==> config.mk <==
export PLATFORM = asap7
export DESIGN_NAME = fifo_write_arbiter
export DESIGN_NICKNAME = d
export VERILOG_FILES = /design/src/rtl/fifo_write_arbiter.sv
export SDC_FILE = /design/constraint.sdc
export NUM_CORES = 1
export LEC_CHECK = 0
export BUFFER_PORTS_ARGS = -buffer_cell BUFx2_ASAP7_75t_R
export CAP_MARGIN = 20
export CORE_ASPECT_RATIO = 1.75
export CORE_MARGIN = 1
export CORE_UTILIZATION = 47
export CORNER = BC
export CTS_BUF_LIST = BUFx4_ASAP7_75t_R BUFx8_ASAP7_75t_R BUFx16f_ASAP7_75t_R
export DETAILED_ROUTE_END_ITERATION = 6
export MAX_ROUTING_LAYER = M5
export PLACE_DENSITY = 0.82
export SETUP_SLACK_MARGIN = 40.0
export SKIP_LAST_GASP = 1
export SLEW_MARGIN = 20
export SYNTH_ARGS = -nofsm -noshare
export SYNTH_HDL_FRONTEND = slang
export SYNTH_SLANG_ARGS = --single-unit
==> constraint.sdc <==
# times in ps, capacitances in fF
create_clock -name clk -period 190 [get_ports clk]
set_input_delay 9.5 -clock clk [delete_from_list [all_inputs] [get_ports clk]]
set_output_delay 9.5 -clock clk [all_outputs]
set_load 5 [all_outputs]
==> src/rtl/fifo_write_arbiter.sv <==
// Round-robin arbiter sharing one FIFO write port among NUM_REQ producers.
// An owner keeps the port for up to MAX_BURST beats; full stalls without losing ownership.
module fifo_write_arbiter #(
    parameter int unsigned DATA_WIDTH = 8,
    parameter int unsigned NUM_REQ    = 4,
    parameter int unsigned MAX_BURST  = 4
) (
    input  logic                          clk,
    input  logic                          rstn,
    input  logic [NUM_REQ-1:0]            req,
    input  logic [NUM_REQ*DATA_WIDTH-1:0] req_data,
    input  logic                          full,
    output logic [NUM_REQ-1:0]            grant,
    output logic                          write_en,
    output logic [DATA_WIDTH-1:0]         write_data,
    output logic                          busy,
    output logic [$clog2(NUM_REQ)-1:0]    owner
);

    localparam int unsigned PTR_W = $clog2(NUM_REQ);
    localparam int unsigned CNT_W = $clog2(MAX_BURST + 1);

    typedef enum logic {
        ST_IDLE = 1'b0,
        ST_OWN  = 1'b1
    } state_e;

    state_e             state_q, state_d;
    logic [PTR_W-1:0]   rr_ptr_q, rr_ptr_d;
    logic [CNT_W-1:0]   burst_cnt_q, burst_cnt_d;
    logic [PTR_W-1:0]   owner_q, owner_d;

    logic               sel_valid;
    logic [PTR_W-1:0]   sel_idx;
    logic [PTR_W-1:0]   sel_inc;
    logic [PTR_W-1:0]   owner_inc;
    logic [CNT_W-1:0]   cnt_inc;
    logic [NUM_REQ-1:0] grant_c;

    // First active requester scanning upward from rr_ptr with wrap-around
    always_comb begin
        int unsigned idx;
        idx       = 0;
        sel_valid = 1'b0;
        sel_idx   = '0;
        for (int unsigned k = 0; k < NUM_REQ; k++) begin
            idx = (32'(rr_ptr_q) + k) % NUM_REQ;
            if (!sel_valid && req[PTR_W'(idx)]) begin
                sel_valid = 1'b1;
                sel_idx   = PTR_W'(idx);
            end
        end
    end

    assign sel_inc   = (sel_idx == PTR_W'(NUM_REQ - 1)) ? '0 : sel_idx + PTR_W'(1);
    assign owner_inc = (owner_q == PTR_W'(NUM_REQ - 1)) ? '0 : owner_q + PTR_W'(1);
    assign cnt_inc   = burst_cnt_q + CNT_W'(1);

    // Next-state and grant decode
    always_comb begin
        state_d     = state_q;
        rr_ptr_d    = rr_ptr_q;
        burst_cnt_d = burst_cnt_q;
        owner_d     = owner_q;
        grant_c     = '0;
        unique case (state_q)
            ST_IDLE: begin
                if (!full && sel_valid) begin
                    grant_c[sel_idx] = 1'b1;
                    owner_d          = sel_idx;
                    burst_cnt_d      = CNT_W'(1);
                    if (MAX_BURST == 1) begin
                        rr_ptr_d = sel_inc;
                    end else begin
                        state_d = ST_OWN;
                    end
                end
            end
            ST_OWN: begin
                if (req[owner_q]) begin
                    if (!full) begin
                        grant_c[owner_q] = 1'b1;
                        burst_cnt_d      = cnt_inc;
                        if (cnt_inc == CNT_W'(MAX_BURST)) begin
                            state_d  = ST_IDLE;
                            rr_ptr_d = owner_inc;
                        end
                    end
                end else begin
                    // Owner left: give up the port, costing one bubble cycle
                    state_d  = ST_IDLE;
                    rr_ptr_d = owner_inc;
                end
            end
            default: state_d = ST_IDLE;
        endcase
    end

    always_ff @(posedge clk or negedge rstn) begin
        if (!rstn) begin
            state_q     <= ST_IDLE;
            rr_ptr_q    <= '0;
            burst_cnt_q <= '0;
            owner_q     <= '0;
        end else begin
            state_q     <= state_d;
            rr_ptr_q    <= rr_ptr_d;
            burst_cnt_q <= burst_cnt_d;
            owner_q     <= owner_d;
        end
    end

    assign grant    = rstn ? grant_c : '0;
    assign write_en = |grant;
    assign busy     = (state_q == ST_OWN);
    assign owner    = owner_q;

    // Grant is one-hot or zero, so an OR of gated slices forms the mux
    always_comb begin
        write_data = '0;
        for (int unsigned i = 0; i < NUM_REQ; i++) begin
            if (grant[i]) begin
                write_data = write_data | req_data[i*DATA_WIDTH +: DATA_WIDTH];
            end
        end
    end

endmodule

[Word level (Yosys, flattened, before mapping)]
Index checks and enable logic that the tools add are counted.
Word-level totals
  bits in registers: 8
  word-level logic and storage cells: 86
  input port bits: 39
  output and inout bits: 16
Cells by class
  equality and inequality tests: 7
  add/subtract/negate cells: 5
  reduce and logical (&&, ||, !) cells: 14
  bitwise gates (word level): 4
  order comparisons: 8
  muxes and demuxes: 44
Operators by type and width (number)
  8-bit 2-to-1 mux: 4
  8-bit OR: 3
  2-bit by 3-bit < comparator with 1-bit output (second input constant): 6
  2-bit 2-to-1 mux: 8
  4-bit 2-to-1 mux: 4
  1-bit 2-to-1 mux: 15
  1-bit binary-select mux with 2-bit select: 5
  3-bit 2-to-1 mux: 3
  4-bit case mux with 2 select lines: 1
  1-bit logical AND: 6
  2-bit != test (second input constant): 3
  3-bit case mux with 2 select lines: 1
  3-bit AND reduction: 2
  2-bit by 1-bit adder with 2-bit output (second input constant): 2
  2-bit adder (second input constant): 2
  1-bit demux with 2-bit select: 2
  2-bit by 1-bit greater-or-equal comparator with 1-bit output (second input constant): 2
  1-bit logical NOT: 4
  2-bit by 1-bit != test with 1-bit output (second input constant): 2
  4-bit OR reduction: 1
  3-bit by 1-bit adder with 3-bit output (second input constant): 1
  3-bit == test (second input constant): 1
  2-bit == test (second input constant): 1
  1-bit case mux with 2 select lines: 1
  other kinds (2): 2

[Logic depth before layout (Yosys ltp)]
Gate-level depths: netlist of run 1.
  depth in word-level cells: 26
  mapped depth: 8
  gate-level depth less buffers: 5

[Worst setup path before layout of run 1]
Ideal clock, no wire load.
  kind: register to output
  start: register rr_ptr_q[1]
  end: output write_data[0]
  setup slack: -12.8 ps
  arrival time: 193.3 ps
  buffers on the path: 1
  cell stages (with the launch flop): 7
  path through: DFFASRHQNx1 > OAI21x1 > AO221x1 > OA211x2 > BUFx6f > AND3x1 > OR4x1
On the way
  word-level cells in the longest chain between the ends: 26
RTL lines
  start: declaration: RTL line 29  | logic [PTR_W-1:0] rr_ptr_q, rr_ptr_d;
  start signal: assignment: RTL line 107  | rr_ptr_q <= rr_ptr_d;
  branches (longest 16 deep; another with 2-bit by 3-bit < comparator with 1-bit output)
  4-bit 2-to-1 mux (*): RTL line 68  | if (!full && sel_valid) begin
  4-bit case mux with 2 select lines (*): RTL line 66  | unique case (state_q)
  4-bit 2-to-1 mux (*): RTL line 113  | assign grant = rstn ? grant_c : '0;
  8-bit 2-to-1 mux: RTL line 122  | if (grant[i]) begin
  8-bit OR: RTL line 123  | write_data = write_data | req_data[i*DATA_WIDTH +: DATA_WIDTH];
  8-bit 2-to-1 mux: RTL line 122
  8-bit OR: RTL line 123
  8-bit 2-to-1 mux: RTL line 122
  8-bit OR: RTL line 123
  8-bit 2-to-1 mux (*): RTL line 122
  end: declaration: RTL line 15  | output logic [DATA_WIDTH-1:0] write_data,
Mark *: on every way between the ends. The select of a mux whose other input is x is not followed.

[Final worst setup path of run 1]
  start: register rr_ptr_q[1]
  end: output write_data[2]
The elaborated chain is that of the path after synthesis.

==> results.py, run 1 <==
metrics = {
    "status": {
        "status": "complete, but fails checks",
        "violations": "negative setup slack",
    },
    "setup_path": {
        "crit_path_top_delay_cell": "DFFASRHQNx1",
        "end_kind": "output pin",
        "critPathLaunchType": "flip-flop",
        "cp_cell_sequence": "BUFx3 > AOI221x1 > BUFx3 > OA211x2 > OA21x2 > OR4x2 > BUFx6f",
        "critical_path.top_delay_family": "compound AO/OA/AOI/OAI gates",
        "worst_ep_arrival_time_ps": 230,
        "cp.required_ps": 181,
        "crit_type": "reg -> out",
        "cp_slowest_stage_delay_ps": 48,
        "critPathMaxFanout": 4,
        "path_common_cell": "BUFx3",
        "crit_buf_inv": 3,
    },
    "grt": {
        "grt_pass1_vias": 2251,
        "grt_max_degree": 19,
        "grt_overflow_total": 0,
        "grt_first_pass_wirelength_um": 1000,
        "track_usage_pct": 13.4,
    },
    "logic_synthesis": {
        "yosysSeqAreaShare_pct": 15.0,
        "synth.top_cell.area_share_pct": 15.0,
        "yosysWarnings": 1,
        "ys_types": 30,
        "syn_area_per_cell_um2": 0.112,
        "syn_inst": 181,
        "synth-seq-cells": 8,
        "synth_largest_area_cell": "DFFASRHQNx1",
        "synthTopCellsByArea": "DFFASRHQNx1, OA211x2, AO22x1",
        "syn_area_um2": 20.2,
    },
    "route": {
        "drc": 0,
        "first_pass_iters": 4,
        "m4_length_um": 56,
        "wl_m3_um": 363,
        "post_drt_wl_per_cell_um": 1.87,
        "drtIter0Drc": 58,
        "ant_nets": 0,
        "vias_per_cell": 6.88,
        "drt_wl_total_um": 631,
        "vias": 2327,
        "wl_m2_um": 175,
    },
    "floorplan": {
        "start_util_pct": 49.2,
        "die_w_um": 6.96,
        "die_area_um2": 74.3,
        "ioPinCount": 55,
        "die_h_um": 10.7,
        "rows": 31,
        "core-area_um2": 41.1,
    },
    "placed_design": {
        "gp_congestion": 0.598,
        "dp_hpwl_um": 496,
        "pre_cts_ws_ps": -18.6,
        "placed_area_um2": 28.6,
        "port-buffer-count": 54,
    },
    "sta": {
        "hold_viol_final": 0,
        "fin_crit_sh_pct": 126,
        "holdWs_ps": 5.19,
        "min_period_ps": 240,
        "slew_headroom_pct": 86.4,
        "fmax_mhz": 4170,
        "worst_slew_pin_slew_ps": 43.4,
        "clock_skew_ps": 1.18,
        "slew_viol_final": 0,
        "rsz0062_at_grt": "yes",
        "setup_viol": 16,
        "postLayoutSetupSlackWorst_ps": -49.8,
        "fin_tns_setup_ps": -599,
    },
    "clocking": {
        "clock_sinks": 8,
        "cts-root-buf": "BUFx4",
        "clock_latency_ps": 35,
        "cts_tree": "built",
        "clk_pin_slew_ps": 10,
        "htree_levels": 1,
        "cts_buffer_depth": 2,
        "cts-buffers-inserted": 3,
    },
    "layout": {
        "final_cell_mix": "BUFx2, BUFx3, OA211x2, BUFx6f, OA21x2",
        "layout-drive-gt1-share_pct": 63.0,
        "fin_nets": 317,
        "antenna_cells": 0,
        "fillers": 194,
        "fin_area_um2": 31.2,
        "synthToLayoutAreaGrowth_pct": 54.1,
        "layout_commonest_cell": "BUFx2",
    },
    "pwr": {
        "power_uw": 1020,
        "leakagePower_uw": 0.0213,
        "power_density_mw_per_mm2": 32800,
        "peakVddDrop_uv": 10400,
    },
    "job": {
        "cap_viol_max_count": 0,
    },
    "worst_hold_path": {
        "hp-class": "in -> async",
    },
}
## area by class of cell
type	count	area, um2	share of cell area [%]
well taps	62	1.81	5.80
flip-flops and latches	8	3.03	9.73
multi-input cells	144	15.7	50.5
repair buffers	99	9.23	29.6
inverters	14	0.700	2.25
tie cells	8	0.350	1.12
clock buffers	3	0.306	0.982
## power by group
| part | internal, uW | switching, uW | leakage (uW) |
|---|---|---|---|
| Combinational | 439 | 377 | 0.0202 |
| Sequential | 109 | 38.8 | 0.000926 |
| Clock | 37.6 | 23.0 | 0.000228 |
## routing by layer
| layer | GRT usage (%) | up-vias | share of wire, % |
|---|---|---|---|
| M3 | 25.6 | 178 | 58 |
| M4 | 1.66 | 40 | 8.9 |
| M1 | - | 902 | - |
| M2 | 17.9 | 1207 | 28 |
| M6 | - | 0 | 0 |
| M5 | 3.72 | 0 | 5.5 |
| M7 | - | - | 0 |
## cell usage after synthesis
master and count:
AND5x1 8, OR3x1 1, INVx2 1, OA211x2 21, NOR2x1 5, NOR3x1 1
INVx1 13, AO221x1 1, AOI221x1 2, OA21x2 14, AO22x1 12, AO32x1 8
OR2x2 1, BUFx6f 2, AND3x1 14, TIEHIx1 1, AND3x2 1, BUFx4f 1
BUFx3 2, AND2x2 12, OAI21x1 2, AOI21x1 2, AND4x1 3, DFFASRHQNx1 8
NAND2x1 6, OA31x2 1, OR4x1 11, AO21x1 15, BUFx2 11, XNOR2x2 1
## cell families after synthesis
family,Yosys count,share of synthesized area [%]
buffers and inverters,30,9.95
AND/OR/NAND/NOR,63,29.8
AO/OA/AOI/OAI,78,44.2
other,1,0.216
flip-flops,8,15.0
XOR/XNOR,1,0.793
## metrics by stage
| stage | instances | util [%] |
|---|---|---|
| after floorplan | 188 | - |
| after CTS | 338 | 75.5 |
| after detailed placement | 324 | 69.6 |
| after global placement | 324 | 69.6 |
| after global routing | 338 | 75.8 |
| final | 338 | 75.8 |
## worst reg2reg max path, stage by stage (launching register included)
cell and delay, ps:
DFFASRHQNx1 54, BUFx3 24, NAND2x1 7, OA211x2 29, OR4x1 34, INVx2 10
BUFx3 14, AO22x2 16
## repair_timing
item                                   4_1_cts  5_1_grt
gates cloned                                 2        0
gates resized for setup                     47        5
pin swaps                                   22        7
setup buffers                                7        0
hold buffers                                 2        0
setup endpoints to repair                   21       22
endpoints found under the hold margin        8        0
## path summary, 6_finish.rpt
kind	depth (start not counted)	start	end	slack, ps
setup / recovery	7	rr_ptr_q[1]$_DFFE_PN0P_	write_data[2]	-50
hold / removal	3	rstn	owner[1]$_DFFE_PN0P_	5
setup reg to reg	7	owner[1]$_DFFE_PN0P_	burst_cnt_q[2]$_DFFE_PN0P_	-10
hold reg to reg	2	burst_cnt_q[2]$_DFFE_PN0P_	burst_cnt_q[2]$_DFFE_PN0P_	53
max in group asynchronous	4	rstn	rr_ptr_q[0]$_DFFE_PN0P_	152
min in group clk	3	full	busy$_DFF_PN0_	8
## flip-flops by register name, summed over array words and instances (netlist names)
register and cells:
burst_cnt_q 3, owner 2, rr_ptr_q 2, busy 1
No activity file was read; power rests on OpenSTA's default activity.
==> run 2, diff against run 1 <==
==> constraint.sdc (replaced) <==
# times in ps, capacitances in fF
create_clock -name clk -period 190 [get_ports clk]
set_input_delay 9.5 -clock clk [delete_from_list [all_inputs] [get_ports clk]]
set_output_delay 9.5 -clock clk [all_outputs]
set_load 1 [all_outputs]
==> results.py, run 2 (synthesis gave the netlist of run 1 again) <==
metrics = {
    "floorplan": {
        "die_w_um": 6.96,
        "die_h_um": 10.7,
        "rows": 31,
        "die_area_um2": 74.3,
        "ioPinCount": 55,
        "start_util_pct": 49.2,
        "core-area_um2": 41.1,
    },
    "route": {
        "first_pass_iters": 4,
        "drc": 0,
        "ant_nets": 0,
        "drt_wl_total_um": 627,
        "post_drt_wl_per_cell_um": 1.91,
        "drtIter0Drc": 83,
        "vias": 2346,
        "vias_per_cell": 7.15,
    },
    "grt": {
        "grt_overflow_total": 0,
        "track_usage_pct": 12.4,
        "grt_max_degree": 28,
        "grt_pass1_vias": 2244,
        "grt_first_pass_wirelength_um": 947,
    },
    "layout": {
        "final_cell_mix": "BUFx2, BUFx3, OA211x2, AO21x1",
        "seqCellArea_um2": 3.03,
        "antenna_cells": 0,
        "layout-drive-gt1-share_pct": 57.9,
        "regMostFlops": "burst_cnt_q",
        "fin_nets": 307,
        "synthToLayoutAreaGrowth_pct": 44.5,
        "layout_commonest_cell": "BUFx2",
        "fillers": 227,
        "largest_register_ffs": 3,
        "fin_area_um2": 29.2,
        "multi_input_area_um2": 15.4,
    },
    "pwr": {
        "swShare_pct": 41.6,
        "p_sw_uw": 383,
        "p_comb_share_pct": 76.5,
        "p_int_uw": 537,
        "leakagePower_uw": 0.0191,
        "p_clk_share_pct": 6.5,
        "power_density_mw_per_mm2": 31500,
        "p_seq_share_pct": 16.9,
        "peakVddDrop_uv": 9270,
    },
    "clocking": {
        "cts_buffer_depth": 2,
        "clock_sinks": 8,
        "clk_pin_slew_ps": 10,
        "htree_levels": 1,
        "cts-buffers-inserted": 3,
        "clock_latency_ps": 35,
        "cts_tree": "built",
        "cts-root-buf": "BUFx4",
    },
    "sta": {
        "slew_viol_final": 0,
        "rsz0062_at_grt": "yes",
        "fin_crit_sh_pct": 122,
        "postLayoutSetupSlackWorst_ps": -42.4,
        "min_period_ps": 232,
        "worst_slew_pin_slew_ps": 70.6,
        "hold_viol_final": 0,
        "slew_headroom_pct": 77.9,
        "clock_skew_ps": 0.814,
        "setup_viol": 16,
        "fmax_mhz": 4300,
    },
    "setup_path": {
        "reg2reg_depth": 8,
        "crit_type": "reg -> out",
        "critPathLaunchType": "flip-flop",
        "end_kind": "output pin",
        "ff2ff_setup_slack_ps": -11,
        "cp.required_ps": 181,
        "worst_ep_arrival_time_ps": 223,
        "critPathMaxFanout": 7,
    },
    "status": {
        "status": "complete, but fails checks",
        "violations": "negative setup slack",
    },
    "placed_design": {
        "dp_hpwl_um": 456,
        "port-buffer-count": 54,
        "placed_area_um2": 27.5,
        "gp_congestion": 0.638,
        "pre_cts_ws_ps": -6.85,
    },
    "job": {
        "cap_viol_max_count": 0,
    },
    "worst_hold_path": {
        "hp-class": "in -> async",
    },
}
-- run 2: stage by stage --
stage               cells  power [uW]  utilization, %  TNS [ps]  hold slack [ps]
floorplan             188         576               -         0            -7.40
global placement      315         751            66.8     -30.2             17.5
detailed placement    315         757            66.8     -48.9             17.9
CTS                   326         880            70.0      -458             6.58
global route          328         941            71.0      -568             6.70
finish                328         920            71.0      -506             5.97
-- run 2: cell type report --
type / instances / area share (%)
multi-input cells: 143 / 52.6
repair buffers: 90 / 26.1
flip-flops and latches: 8 / 10.4
well taps: 62 / 6.19
inverters: 14 / 2.40
tie cells: 8 / 1.20
clock buffers: 3 / 1.05
-- run 2: routing by layer --
metal  up-vias  track usage [%]  wire length, um
M4          35             1.38               59
M3         193             24.0              354
M6           0                -                0
M2        1238             17.0              185
M5           0             2.99               27
M1         880                -                -
M7           -                -                0
-- run 2: power by group through the flow --
stage	combinational, uW	clock, uW	sequential [uW]
after floorplan	445	0	131
after global placement	596	0	155
after detailed placement	601	0	156
after CTS	667	59.4	154
after global routing	723	61.5	157
final	704	59.9	156
-- run 2: what timing repair did --
item                       4_1_cts  5_1_grt
setup buffers                    6        1
hold endpoints to repair         2        0
gates cloned                     1        1
pin swaps                       20        3
setup endpoints to repair       21       23
hold buffers                     1        0
resized for setup               17        7
-- run 2: final timing paths --
kind,end,startpoint
worst max-delay path,write_data[2],rr_ptr_q[0]$_DFFE_PN0P_
worst min-delay path,owner[1]$_DFFE_PN0P_,rstn
worst max register to register,burst_cnt_q[2]$_DFFE_PN0P_,owner[1]$_DFFE_PN0P_
worst min register to register,burst_cnt_q[2]$_DFFE_PN0P_,burst_cnt_q[2]$_DFFE_PN0P_
max in group asynchronous,rr_ptr_q[1]$_DFFE_PN0P_,rstn
min in group clk,busy$_DFF_PN0_,full
-- run 2: critical path, stage by stage, from the launching register on --
cell and delay (ps):
DFFASRHQNx1 57, AO221x2 35, BUFx3 16, OA211x2 25, OA21x2 17, OR4x1 23
BUFx3 14
==> run 3, diff against run 2 <==
CELL_PAD_IN_SITES_DETAIL_PLACEMENT = 0   (was not set)
CELL_PAD_IN_SITES_GLOBAL_PLACEMENT = 1   (was not set)
CORE_UTILIZATION = 35   (was 47)
==> results.py, run 3 (synthesis gave the netlist of run 1 again) <==
metrics = {
    "status": {
        "status": "complete, but fails checks",
        "violations": "negative setup slack",
    },
    "grt": {
        "grt_pass1_vias": 2190,
        "grt_overflow_total": 0,
        "grt_first_pass_wirelength_um": 997,
        "track_usage_pct": 10.6,
        "grt_max_degree": 14,
    },
    "setup_path": {
        "ff2ff_setup_slack_ps": -1,
        "reg2reg_to": "owner[0]$_DFFE_PN0P_",
        "crit_path_top_delay_cell": "DFFASRHQNx1",
        "critPathMaxFanout": 4,
        "cp_cell_sequence": "OAI21x1 > AO221x2 > BUFx3 > OA211x2 > OA21x2 > OR4x1 > BUFx3",
        "startpoint": "rr_ptr_q[1]$_DFFE_PN0P_",
        "path_common_cell": "BUFx3",
        "critical_path.top_delay_family": "compound AO/OA/AOI/OAI gates",
        "cp_slowest_stage_delay_ps": 51,
        "worst_ep_arrival_time_ps": 222,
        "crit_type": "reg -> out",
        "crit_cells": 7,
        "reg2reg_depth": 7,
        "critPathLaunchType": "flip-flop",
        "crit_buf_inv": 2,
        "r2r_start": "rr_ptr_q[1]$_DFFE_PN0P_",
        "cp.required_ps": 181,
        "worstSetupEndpoint": "write_data[5]",
        "end_kind": "output pin",
    },
    "sta": {
        "postLayoutSetupSlackWorst_ps": -41.2,
        "hold_viol_final": 0,
        "setup_viol": 14,
        "clock_skew_ps": 0.857,
        "rsz0062_at_grt": "yes",
        "worst_slew_pin_slew_ps": 45.1,
        "min_period_ps": 231,
        "slew_headroom_pct": 85.9,
        "fin_crit_sh_pct": 122,
        "slew_viol_final": 0,
        "fmax_mhz": 4330,
    },
    "pwr": {
        "leakagePower_uw": 0.0193,
        "peakVddDrop_uv": 12700,
        "power_density_mw_per_mm2": 30500,
        "power_uw": 912,
    },
    "job": {
        "cap_viol_max_count": 0,
    },
    "clocking": {
        "htree_levels": 1,
        "cts_tree": "built",
        "cts-buffers-inserted": 3,
        "cts-root-buf": "BUFx4",
        "clk_pin_slew_ps": 9,
        "clock_sinks": 8,
        "cts_buffer_depth": 2,
        "clock_latency_ps": 34,
    },
    "route": {
        "drt_wl_total_um": 639,
        "ant_nets": 0,
        "vias_per_cell": 6.56,
        "vias": 2263,
        "first_pass_iters": 2,
        "drtIter0Drc": 65,
        "post_drt_wl_per_cell_um": 1.85,
        "drc": 0,
    },
    "placed_design": {
        "gp_congestion": 0.513,
        "placed_area_um2": 28.0,
        "dp_hpwl_um": 488,
        "port-buffer-count": 54,
    },
    "layout": {
        "regMostFlops": "burst_cnt_q",
        "synthToLayoutAreaGrowth_pct": 48.0,
        "fin_area_um2": 29.9,
        "layout_commonest_cell": "BUFx2",
        "fillers": 334,
        "largest_register_ffs": 3,
        "layout-drive-gt1-share_pct": 58.6,
        "multi_input_area_um2": 15.4,
        "antenna_cells": 0,
        "final_cell_mix": "BUFx2, BUFx3, OA211x2",
        "seqCellArea_um2": 3.03,
        "fin_nets": 314,
    },
    "worst_hold_path": {
        "hp-class": "in -> async",
    },
    "floorplan": {
        "rows": 36,
        "die_w_um": 7.75,
        "die_area_um2": 93.4,
        "core-area_um2": 55.1,
        "die_h_um": 12.1,
        "start_util_pct": 36.7,
        "ioPinCount": 55,
    },
}
[run 3: where the power goes]
part	switching, uW	internal (uW)
logic	312	396
registers	36.8	109
clock network	21.1	37.5
total	370	542
[run 3: worst min-delay path by stage]
stage / from / endpoint / slack (ps) / depth (start not counted)
after floorplan: rstn / burst_cnt_q[0]$_DFFE_PN0P_ / -7 / 0
after global placement: rstn / busy$_DFF_PN0_ / 14 / 1
after detailed placement: rstn / rr_ptr_q[0]$_DFFE_PN0P_ / 14 / 1
after CTS: rstn / rr_ptr_q[1]$_DFFE_PN0P_ / 5 / 3
after global routing: rstn / rr_ptr_q[1]$_DFFE_PN0P_ / 6 / 3
final: rstn / rr_ptr_q[1]$_DFFE_PN0P_ / 5 / 3
[run 3: repair_timing]
item                                   in CTS  in global routing
endpoints found under the hold margin       6                  0
cloned                                      2                  0
hold buffers                                3                  0
setup endpoints to repair                  21                 22
pin swaps                                  20                  5
resized for setup                          13                  4
setup buffers                               6                  4
[run 3: tightest hold or removal path: stages]
cell	delay (ps)
BUFx2	16
BUFx2	18
BUFx6f	15
[run 3: area by class of cell]
type | instances | area share [%]
tap | 72 | 7.01
tie | 8 | 1.17
inverter | 14 | 2.24
clock buffer | 3 | 1.02
sequential | 8 | 10.1
multi-input combinational | 143 | 51.3
timing repair buffer | 97 | 27.1
[run 3: metrics by stage]
stage / setup TNS (ps) / hold slack (ps) / setup WS, ps / utilization (%) / cells
2_1_floorplan: 0 / -7.40 / 3.53 / - / 188
5_1_grt: -539 / 5.80 / -47.0 / 54.3 / 345
6_report: -462 / 4.75 / -41.2 / 54.3 / 345
3_3_place_gp: -52.1 / 14.1 / -8.88 / 50.8 / 327
4_1_cts: -470 / 5.22 / -41.9 / 53.5 / 341
3_5_place_dp: -58.7 / 14.3 / -9.46 / 50.8 / 327
[run 3: layer usage]
metal	global-route usage, %	up-vias	wire length, um
M1	-	894	-
M2	15.5	1187	202
M3	19.4	143	363
M4	0.585	39	36
M5	3.31	0	37
M6	-	0	0
M7	-	-	0
